<file path="src/rtl/euler_solver_if.sv">
// Bundles the euler_solver handshake and RAM port signals.
//   master : the solver side (drives addresses, write port, status)
//   slave  : step controller plus RAM side (drives Enable and read data)
// Signals:
//   Euler_Enable            start request, level
//   Euler_End               completion, level, four-phase with Euler_Enable
//   RAM_Address_RD_A/B      read addresses; data returns one cycle later
//   RAM_Data_RD_A/B         read data
//   RAM_Address_WR          write address
//   RAM_Data_WR             write data
//   Euler_Memory_WR_Enable  one-cycle write strobe
//   Euler_Overflow          sticky saturation flag for the current run
interface euler_solver_if #(
  parameter int ADDRESS_WIDTH = 13,
  parameter int DATA_WIDTH    = 64
);
  logic                     Euler_Enable;
  logic                     Euler_End;
  logic [ADDRESS_WIDTH-1:0] RAM_Address_RD_A;
  logic [ADDRESS_WIDTH-1:0] RAM_Address_RD_B;
  logic [DATA_WIDTH-1:0]    RAM_Data_RD_A;
  logic [DATA_WIDTH-1:0]    RAM_Data_RD_B;
  logic [ADDRESS_WIDTH-1:0] RAM_Address_WR;
  logic [DATA_WIDTH-1:0]    RAM_Data_WR;
  logic                     Euler_Memory_WR_Enable;
  logic                     Euler_Overflow;

  modport master (
    input  Euler_Enable, RAM_Data_RD_A, RAM_Data_RD_B,
    output Euler_End, RAM_Address_RD_A, RAM_Address_RD_B,
           RAM_Address_WR, RAM_Data_WR, Euler_Memory_WR_Enable, Euler_Overflow
  );

  modport slave (
    output Euler_Enable, RAM_Data_RD_A, RAM_Data_RD_B,
    input  Euler_End, RAM_Address_RD_A, RAM_Address_RD_B,
           RAM_Address_WR, RAM_Data_WR, Euler_Memory_WR_Enable, Euler_Overflow
  );
endinterface

</file>
<file path="src/rtl/euler_solver.sv">
// One explicit Euler step: x_proc[i] = x_init[i] + h * sum_j A[i][j]*x_init[j],
// in 16-bit signed Q-format (FRAC_BITS fractional bits) with saturation.
// Ports:
//   CLK  clock, rising edge
//   RST  synchronous, active-high reset
//   bus  euler_solver_if.master (handshake, two read ports, one write port,
//        sticky overflow flag)
module euler_solver #(
  parameter int ADDRESS_WIDTH = 13,
  parameter int DATA_WIDTH    = 64,
  parameter int FRAC_BITS     = 10,
  parameter int N_ADD         = 0,
  parameter int H_ADD         = 4,
  parameter int X_PROCESS_ADD = 6,
  parameter int X_INIT_ADD    = 56,
  parameter int A_ADD         = 156
) (
  input logic            CLK,
  input logic            RST,
  euler_solver_if.master bus
);

  localparam logic [5:0]  N_MAX   = 6'd50;
  localparam logic [31:0] N_BASE  = N_ADD;
  localparam logic [31:0] H_BASE  = H_ADD;
  localparam logic [31:0] XP_BASE = X_PROCESS_ADD;
  localparam logic [31:0] XI_BASE = X_INIT_ADD;
  localparam logic [31:0] A_BASE  = A_ADD;

  typedef enum logic [2:0] {
    IDLE, RD_PARAM, CAP_PARAM, MAC, DRAIN, WRITE, DONE
  } state_t;

  state_t state, next_state;

  logic [5:0]         n_cnt, i_cnt, j_cnt;
  logic signed [15:0] h_val;
  logic signed [31:0] acc;
  logic               ovf;

  logic signed [31:0] op_a, op_b, prod_full, prod;
  logic signed [15:0] acc_s, h_s, res;
  logic signed [31:0] h_full, h_prod, sum;
  logic               wr_ovf;
  logic [12:0]        n_raw;
  logic [5:0]         n_clamp;
  logic               last_j, last_i;
  logic [31:0]        a_addr, xj_addr, xi_addr, wr_addr;

  function automatic logic sat_hit(input logic signed [31:0] v);
    return (v > 32'sd32767) || (v < -32'sd32768);
  endfunction

  function automatic logic signed [15:0] sat16(input logic signed [31:0] v);
    if (v > 32'sd32767)  return 16'sh7FFF;
    if (v < -32'sd32768) return 16'sh8000;
    return v[15:0];
  endfunction

  // Arithmetic: operands are the signed low 16 bits of each RAM word.
  always_comb begin
    op_a      = $signed({{16{bus.RAM_Data_RD_A[15]}}, bus.RAM_Data_RD_A[15:0]});
    op_b      = $signed({{16{bus.RAM_Data_RD_B[15]}}, bus.RAM_Data_RD_B[15:0]});
    prod_full = op_a * op_b;
    prod      = prod_full >>> FRAC_BITS;
    acc_s     = sat16(acc);
    h_full    = $signed({{16{h_val[15]}}, h_val}) * $signed({{16{acc_s[15]}}, acc_s});
    h_prod    = h_full >>> FRAC_BITS;
    h_s       = sat16(h_prod);
    // In WRITE, read port A carries x_init[i] requested during DRAIN.
    sum       = op_a + $signed({{16{h_s[15]}}, h_s});
    res       = sat16(sum);
    wr_ovf    = sat_hit(acc) | sat_hit(h_prod) | sat_hit(sum);
    n_raw     = bus.RAM_Data_RD_A[12:0];
    n_clamp   = (n_raw > 13'd50) ? N_MAX : n_raw[5:0];
    last_j    = (j_cnt == n_cnt - 6'd1);
    last_i    = (i_cnt == n_cnt - 6'd1);
    a_addr    = A_BASE + 32'(i_cnt) * 32'(n_cnt) + 32'(j_cnt);
    xj_addr   = XI_BASE + 32'(j_cnt);
    xi_addr   = XI_BASE + 32'(i_cnt);
    wr_addr   = XP_BASE + 32'(i_cnt);
  end

  // State register
  always_ff @(posedge CLK) begin
    if (RST) state <= IDLE;
    else     state <= next_state;
  end

  // Next-state logic
  always_comb begin
    next_state = state;
    unique case (state)
      IDLE:      if (bus.Euler_Enable) next_state = RD_PARAM;
      RD_PARAM:  next_state = CAP_PARAM;
      CAP_PARAM: next_state = (n_clamp == 6'd0) ? DONE : MAC;
      MAC:       if (last_j) next_state = DRAIN;
      DRAIN:     next_state = WRITE;
      WRITE:     next_state = last_i ? DONE : MAC;
      DONE:      if (!bus.Euler_Enable) next_state = IDLE;
      default:   next_state = IDLE;
    endcase
  end

  // Datapath registers
  always_ff @(posedge CLK) begin
    if (RST) begin
      n_cnt <= '0;
      i_cnt <= '0;
      j_cnt <= '0;
      h_val <= '0;
      acc   <= '0;
      ovf   <= 1'b0;
    end else begin
      unique case (state)
        IDLE: if (bus.Euler_Enable) ovf <= 1'b0;
        CAP_PARAM: begin
          n_cnt <= n_clamp;
          h_val <= op_b[15:0];
          i_cnt <= '0;
          j_cnt <= '0;
          acc   <= '0;
        end
        MAC: begin
          // Read data lags the address by one cycle: at j=0 nothing valid yet.
          if (j_cnt != 6'd0) acc <= acc + prod;
          j_cnt <= j_cnt + 6'd1;
        end
        DRAIN: acc <= acc + prod;
        WRITE: begin
          acc   <= '0;
          ovf   <= ovf | wr_ovf;
          j_cnt <= '0;
          if (!last_i) i_cnt <= i_cnt + 6'd1;
        end
        default: ;
      endcase
    end
  end

  // Outputs (Moore, zero outside the states that drive them)
  always_comb begin
    bus.Euler_End              = 1'b0;
    bus.RAM_Address_RD_A       = '0;
    bus.RAM_Address_RD_B       = '0;
    bus.RAM_Address_WR         = '0;
    bus.RAM_Data_WR            = '0;
    bus.Euler_Memory_WR_Enable = 1'b0;
    bus.Euler_Overflow         = ovf;
    unique case (state)
      RD_PARAM: begin
        bus.RAM_Address_RD_A = ADDRESS_WIDTH'(N_BASE);
        bus.RAM_Address_RD_B = ADDRESS_WIDTH'(H_BASE);
      end
      MAC: begin
        bus.RAM_Address_RD_A = ADDRESS_WIDTH'(a_addr);
        bus.RAM_Address_RD_B = ADDRESS_WIDTH'(xj_addr);
      end
      DRAIN: bus.RAM_Address_RD_A = ADDRESS_WIDTH'(xi_addr);
      WRITE: begin
        bus.RAM_Address_WR = ADDRESS_WIDTH'(wr_addr);
        bus.RAM_Data_WR    = {{(DATA_WIDTH-16){res[15]}}, res};
        // A reset arriving during WRITE must not let the RAM commit the word.
        bus.Euler_Memory_WR_Enable = !RST;
      end
      DONE: bus.Euler_End = bus.Euler_Enable;
      default: ;
    endcase
  end

endmodule
</file>
<file path="src/flat_wrapper.sv">
// flat-port wrapper written by rule: the top's interface ports become plain ports
module euler_solver_flat 
#(
  parameter int ADDRESS_WIDTH = 13,
  parameter int DATA_WIDTH    = 64,
  parameter int FRAC_BITS     = 10,
  parameter int N_ADD         = 0,
  parameter int H_ADD         = 4,
  parameter int X_PROCESS_ADD = 6,
  parameter int X_INIT_ADD    = 56,
  parameter int A_ADD         = 156
)
  (CLK, RST, bus_Euler_Enable, bus_RAM_Data_RD_A, bus_RAM_Data_RD_B, bus_Euler_End, bus_RAM_Address_RD_A, bus_RAM_Address_RD_B, bus_RAM_Address_WR, bus_RAM_Data_WR, bus_Euler_Memory_WR_Enable, bus_Euler_Overflow);
  euler_solver_if #(.ADDRESS_WIDTH(ADDRESS_WIDTH), .DATA_WIDTH(DATA_WIDTH)) bus_i ();
  input logic CLK;
  input logic RST;
  input wire logic [$bits(bus_i.Euler_Enable)-1:0] bus_Euler_Enable;
  input wire logic [$bits(bus_i.RAM_Data_RD_A)-1:0] bus_RAM_Data_RD_A;
  input wire logic [$bits(bus_i.RAM_Data_RD_B)-1:0] bus_RAM_Data_RD_B;
  output wire logic [$bits(bus_i.Euler_End)-1:0] bus_Euler_End;
  output wire logic [$bits(bus_i.RAM_Address_RD_A)-1:0] bus_RAM_Address_RD_A;
  output wire logic [$bits(bus_i.RAM_Address_RD_B)-1:0] bus_RAM_Address_RD_B;
  output wire logic [$bits(bus_i.RAM_Address_WR)-1:0] bus_RAM_Address_WR;
  output wire logic [$bits(bus_i.RAM_Data_WR)-1:0] bus_RAM_Data_WR;
  output wire logic [$bits(bus_i.Euler_Memory_WR_Enable)-1:0] bus_Euler_Memory_WR_Enable;
  output wire logic [$bits(bus_i.Euler_Overflow)-1:0] bus_Euler_Overflow;
  assign bus_i.Euler_Enable = bus_Euler_Enable;
  assign bus_i.RAM_Data_RD_A = bus_RAM_Data_RD_A;
  assign bus_i.RAM_Data_RD_B = bus_RAM_Data_RD_B;
  assign bus_Euler_End = bus_i.Euler_End;
  assign bus_RAM_Address_RD_A = bus_i.RAM_Address_RD_A;
  assign bus_RAM_Address_RD_B = bus_i.RAM_Address_RD_B;
  assign bus_RAM_Address_WR = bus_i.RAM_Address_WR;
  assign bus_RAM_Data_WR = bus_i.RAM_Data_WR;
  assign bus_Euler_Memory_WR_Enable = bus_i.Euler_Memory_WR_Enable;
  assign bus_Euler_Overflow = bus_i.Euler_Overflow;
  euler_solver #(.ADDRESS_WIDTH(ADDRESS_WIDTH), .DATA_WIDTH(DATA_WIDTH), .FRAC_BITS(FRAC_BITS), .N_ADD(N_ADD), .H_ADD(H_ADD), .X_PROCESS_ADD(X_PROCESS_ADD), .X_INIT_ADD(X_INIT_ADD), .A_ADD(A_ADD)) u_core (.CLK(CLK), .RST(RST), .bus(bus_i));
endmodule
</file>
<file path="config.mk">
export PLATFORM = asap7
export DESIGN_NAME = euler_solver_flat
export DESIGN_NICKNAME = d
export VERILOG_FILES = /design/src/rtl/euler_solver_if.sv /design/src/rtl/euler_solver.sv /design/src/flat_wrapper.sv
export SDC_FILE = /design/constraint.sdc
export NUM_CORES = 2
export LEC_CHECK = 0
export ABC_AREA = 1
export ABC_CLOCK_PERIOD_IN_PS = 2550
export BUFFER_PORTS_ARGS = -buffer_cell BUFx3_ASAP7_75t_R
export CAP_MARGIN = 20
export CORE_MARGIN = 1
export CORE_UTILIZATION = 30
export CORNER = TC
export CTS_BUF_LIST = BUFx4_ASAP7_75t_R BUFx8_ASAP7_75t_R
export CTS_CLUSTER_DIAMETER = 10
export DETAILED_ROUTE_END_ITERATION = 8
export GPL_ROUTABILITY_DRIVEN = 0
export PLACE_DENSITY = 0.58
export SLEW_MARGIN = 20
export SYNTH_ARGS = -nofsm -noshare
export SYNTH_HDL_FRONTEND = slang
export SYNTH_SLANG_ARGS = --single-unit
</file>
<file path="constraint.sdc">
# times in ps, capacitances in fF
create_clock -name CLK -period 2550 [get_ports CLK]
set_input_delay 127.5 -clock CLK [delete_from_list [all_inputs] [get_ports CLK]]
set_output_delay 127.5 -clock CLK [all_outputs]
set_load 1 [all_outputs]
</file>
==> After elaboration in Yosys (flattened, before gate mapping) <==
Cells that the tools add are included.
{ "classes": {"addsub": 10, "n_mul": 3, "order_cmp": 7, "n_eq_ne": 13, "mux": 41, "bitwise": 3, "n_reduce_logical": 16} }
{ "op_table": {"columns": ["op", "count"], "rows": [
  ["two-way mux 16 bit", 12],
  ["one-hot mux 32 bit (3 select lines)", 1],
  ["> comparator 32 x 16 -> 1 bit (second input constant)", 2],
  ["< comparator 32 x 16 -> 1 bit (second input constant)", 2],
  ["multiplier 16 x 16 -> 32 bit", 2],
  ["two-way mux 64 bit", 1],
  ["one-hot mux 13 bit (2 select lines)", 2],
  ["adder 32 x 22 -> 32 bit", 1],
  ["two-way mux 32 bit", 1],
  ["one-hot mux 6 bit (2 select lines)", 2],
  ["> comparator 22 x 16 -> 1 bit (second input constant)", 1],
  ["< comparator 22 x 16 -> 1 bit (second input constant)", 1],
  ["one-hot mux 3 bit (7 select lines)", 1],
  ["adder 16 x 16 -> 17 bit", 1],
  ["two-way mux 3 bit", 5],
  ["adder 6 x 6 -> 7 bit (first input constant)", 2],
  ["adder 13 x 6 -> 13 bit", 1],
  ["adder 8 x 12 -> 13 bit (first input constant)", 1],
  ["> comparator 13 x 6 -> 1 bit (second input constant)", 1],
  ["two-way mux 13 bit", 1],
  ["adder 6 x 1 -> 6 bit (second input constant)", 2],
  ["== test 6 bit", 2],
  ["multiplier 6 x 6 -> 12 bit", 1],
  ["two-way mux 1 bit", 12],
  ["20 further kinds", 35]
]} }
{ "totals": {"register_bits": 70, "in_bits": 131, "out_inout_bits": 106, "word_cells": 100} }

==> Depth between registers and ports, before layout <==
{ "logic_depth": {"ltp_word": 18, "ltp_mapped": 52, "ltp_nobuf": 48} }

==> Worst setup path before layout <==
No wires, ideal clock.
{ "synth_path": {"path_type": "flip-flop to output port", "from": "reg u_core.acc[24]", "to": "out bus_RAM_Data_WR[16]", "arrival_ps": 1466.1, "required_ps": 2422.5, "path_slack_ps": 956.4, "stages_incl_launch_ff": 43, "n_path_buf": 2, "cell_sequence": "DFFHQNx1 -> NAND2x1 -> NOR2x1 -> NAND2x1 -> OAI21x1 -> BUFx4f -> OAI21x1 -> AND2x2 -> AO21x1 -> INVx1 -> NOR2x1 -> XOR2x2 -> XOR2x2 -> INVx1 -> FAx1 -> FAx1 -> INVx1 -> FAx1 -> (+7 left out) -> OR3x1 -> XOR2x2 -> AOI21x1 -> INVx2 -> OA21x2 -> NOR2x1 -> FAx1 -> NOR2x1 -> INVx1 -> AOI21x1 -> OAI21x1 -> OAI21x1 -> AOI21x1 -> OAI21x1 -> AOI21x1 -> AOI21x1 -> NOR2x1 -> BUFx2"} }
{ "synth_via": {"elab_chain_len": 18, "word_cells_on_any_way": 27, "classes_between": "1 x add/sub; 1 x mul; 6 x order compare; 19 x mux"} }
{ "synth_lines": {"columns": ["element", "line", "text"], "rows": [
  ["start, declared", "euler_solver.sv:38", "logic signed [31:0] acc;"],
  ["start signal, assigned", "euler_solver.sv:126", "if (j_cnt != 6'd0) acc <= acc + prod;"],
  ["start signal, assigned", "euler_solver.sv:129", "DRAIN: acc <= acc + prod;"],
  ["< comparator 32 x 16 -> 1 bit", "euler_solver.sv:56", "if (v < -32'sd32768) return 16'sh8000;"],
  ["two-way mux 1 bit (2 in a row)", "euler_solver.sv:56", null],
  ["two-way mux 16 bit", "euler_solver.sv:57", "return v[15:0];"],
  ["two-way mux 16 bit *", "euler_solver.sv:56", null],
  ["multiplier 16 x 16 -> 32 bit *", "euler_solver.sv:67", "h_full = $signed({{16{h_val[15]}}, h_val}) * $signed({{16{acc_s[15]}}, acc_s});"],
  ["< comparator 22 x 16 -> 1 bit", "euler_solver.sv:56", null],
  ["two-way mux 1 bit (2 in a row)", "euler_solver.sv:56", null],
  ["two-way mux 16 bit", "euler_solver.sv:57", null],
  ["two-way mux 16 bit *", "euler_solver.sv:56", null],
  ["adder 16 x 16 -> 17 bit *", "euler_solver.sv:71", "sum = op_a + $signed({{16{h_s[15]}}, h_s});"],
  ["< comparator 32 x 16 -> 1 bit", "euler_solver.sv:56", null],
  ["two-way mux 1 bit (2 in a row)", "euler_solver.sv:56", null],
  ["two-way mux 16 bit", "euler_solver.sv:57", null],
  ["two-way mux 16 bit *", "euler_solver.sv:56", null],
  ["two-way mux 64 bit *", "euler_solver.sv:150", "unique case (state)"],
  ["end, declared", "flat_wrapper.sv:24", "output wire logic [$bits(bus_i.RAM_Data_WR)-1:0] bus_RAM_Data_WR;"]
]} }
Mark *: on every way between the ends. The rest lies on a longest branch, timed or not. The select of a mux whose other input is x is not followed.

==> Worst setup path after layout <==
{ "layout_path": {"from": "reg u_core.acc[23]", "to": "out bus_RAM_Data_WR[9]"} }
Same word-level chain as after synthesis.

==> key figures <==
Global route
  – Grt ovf: 0
  – GRT Util Overall: 0.0702
  – Global-route wire length before repair: 14.0 mm
  – Pin count of the biggest net entering global routing: 50
  – Number of global-route vias before repair: 27400

Synthesis
  – Combinational family with the most area after synthesis: simple AND/OR/NAND/NOR gates
  – Cells after Synth: 4010
  – Average cell area after synthesis: 0.103 µm²
  – Simple logic cell fraction of the synthesized area: 0.281
  – Share of the synthesized area in the top cell type: 0.240
  – Xor and xnor area share after synthesis: 0.124
  – Compound-Gate Fraction of Synth Area: 0.153
  – Cell Area, Synth: 412 µm²
  – Flop and latch count out of synthesis: 70
  – Yosys warns: 1
  – Top cells by area, synth: FAx1, INVx1, XOR2x2, NOR2x1, AND2x2
  – Ys flop type: DFFHQNx1
  – Adder-Cell Fraction of Synth Area: 0.244
  – Cell variety after synth: 41
  – Post-synthesis sequential area ratio: 0.0496
  – Fraction of registers with async set/reset: 0
  – Synth area leader: FAx1

CTS
  – Root buf cell: BUFx8
  – Clock transition at path regs: 17 ps
  – Skew-Pair Late Insertion Delay: 58 ps
  – Post-CTS Setup Bufs: 0
  – H-tree levels: 3
  – Clock Path Buffers: 2
  – Cts hold-fix bufs: 0
  – Post-CTS Resized: 0
  – CTS Sinks: 70
  – CTS Buf Count: 9
  – CTS tree: done

STA
  – Final Setup Violations: 0
  – Final Cycle Share: 0.736
  – Total negative slack: 0 ps
  – RSZ-0062 raised after global routing: no
  – Hold WS: 80.4 ps
  – Tightest Pin Transition: 233 ps
  – Min Tclk post-route: 1876 ps
  – Final WS setup: 674 ps
  – Setup Skew: 3.38 ps
  – Hold Violations, Final: 0
  – FMAX: 533 MHz
  – Max-slew headroom: 0.271
  – Max-slew violations: 0

Layout
  – Area Growth Syn to Fin: 2.30%
  – Layout cell share with drive strength beyond 1: 0.257
  – Antenna diodes: 0
  – # nets final: 4580

Detailed routing
  – Final WL: 8.61 mm
  – DR vias: 28200
  – Iteration-0 DRC count of the detailed router: 637
  – Vias per cell: 6.54
  – M4 wire len: 759 µm
  – DRC viols: 0
  – Drt first pass iters: 4
  – Routed Antenna Nets: 0
  – DRT M2 WL: 3.27 mm
  – Top Metal Used: M5
  – M3 wire len: 4.42 mm
  – Drt wl/cell: 2.00 µm

Worst setup path
  – Crit path DAT: 1749 ps
  – Worst path required time: 2423 ps
  – Cell family with most CP delay: compound AO/OA/AOI/OAI gates
  – Largest fanout on the critical path: 18
  – CP peak stage delay: 100 ps
  – Buf/Inv on CP: 8
  – CP Launch Type: flop
  – Cell with the most instances on the worst path: OAI21x1
  – Nature of the critical path endpoint: output pin
  – Worst setup path class: reg2out
  – Slowest cell on crit path: AO21x1

Floorplanning
  – Starting Density: 0.303
  – Die H: 39.0 µm
  – Die ar.: 0.00152 mm²
  – Row count: 136
  – Placeable core area: 0.00136 mm²
  – Die X: 39.0 µm
  – Boundary pin count: 237

Run
  – Max-cap viol count: 0

Place
  – Dpl ws: 730 ps
  – Dpl hpwl: 7.47 mm
  – Port buffer count: 128

Min path
  – Hold Crit Class: reg2reg

Run status
  – Status: complete, no violations
==> worst paths after layout <==
kind	start	endpoint	slack, ps	cells after the start
worst min register to register	u_core.j_cnt[0]	u_core.j_cnt[0]	80	1
worst max register to register	u_core.acc[23]	u_core.bus.Euler_Overflow	964	40
worst min-delay path	u_core.j_cnt[0]	u_core.j_cnt[0]	80	1
worst max-delay path	u_core.acc[23]	bus_RAM_Data_WR[9]	674	44
==> through the flow <==
stage,util,area [µm²],cells
after floorplan,-,412,4021
after global placement,0.308,419,4295
after global routing,0.310,421,4312
after CTS,0.310,421,4312
after detailed placement,0.308,419,4296
final,0.310,421,4312
==> synth_stat cells (4+ instances only) <==
library cell	n
AND2x2	420
AND3x1	50
AND5x1	4
AO21x1	143
AO221x1	6
AO32x1	20
AOI21x1	166
AOI22x1	4
BUFx2	198
BUFx4f	5
DFFHQNx1	70
FAx1	483
INVx1	1030
INVx2	5
MAJx2	13
NAND2x1	252
NAND3x1	17
NOR2x1	504
NOR3x1	7
OA211x2	14
OA21x2	79
OAI21x1	139
OAI22x1	4
OR2x2	12
OR3x1	28
XNOR2x2	38
XOR2x2	275
==> metal layers <==
| layer | up-vias | track usage |
|---|---|---|
| M4 | 158 | 0.0116 |
| M2 | 16200 | 0.169 |
| M6 | 0 | 0 |
| M1 | 10500 | - |
| M3 | 1338 | 0.148 |
| M7 | - | 0 |
| M5 | 0 | 0.00994 |
==> layout make-up <==
cell class              count  area (µm²)
clock buffers              11        1.78
repair buffers            143        12.6
multi-input cells        2692         330
fillers                  6610         937
flip-flops and latches     70        20.4
tie cells                  12       0.525
well taps                 341        9.94
inverters                1038        45.6
clock inverters             5       0.423
==> cells by family after synthesis <==
| group | after synthesis |
|---|---|
| adder cells (fa/ha/maj) | 496 |
| XOR/XNOR | 317 |
| buffers and inverters | 1247 |
| flip-flops | 70 |
| AND/OR/NAND/NOR | 1298 |
| other | 1 |
| AO/OA/AOI/OAI | 581 |
==> cell usage in the layout, fill, tap and decap left out, drive strengths merged <==
master,count
XNOR2,39
AO32,20
OR4,1
AOI21,166
NAND2,253
TIELO,12
AND2,420
AND4,1
OR3,28
MAJ,13
AND3,50
OA211,14
AOI22,4
DFFHQN,70
NAND3,17
BUF,154
OR5,1
OAI22,4
NOR2,504
OR2,12
OAI21,139
AND5,4
AOI211,2
OA21,79
NOR3,7
AOI221,2
INV,1043
FA,483
AO221,6
AO21,145
XOR2,278
==> sequential cells by signal, indices dropped and copies added (netlist names) <==
name	count
u_core.acc	32
u_core.h_val	16
u_core.i_cnt	6
u_core.j_cnt	6
u_core.n_cnt	6
u_core.state	3
u_core.bus.Euler_Overflow	1
==> worst register-to-register path: cells and delay by family, from the launching register on <==
kind	cells	stage delay, ps
adders and majority gates	6	396
and+or+nand+nor	11	283
buffers and inverters	6	196
AOI/OAI and AO/OA	13	457
DFF	1	73
xor gates and xnor gates	4	167
Power is left out: the tool's default activity adds up to more than one toggle a clock period on the data nets, which glitch-free logic cannot reach.
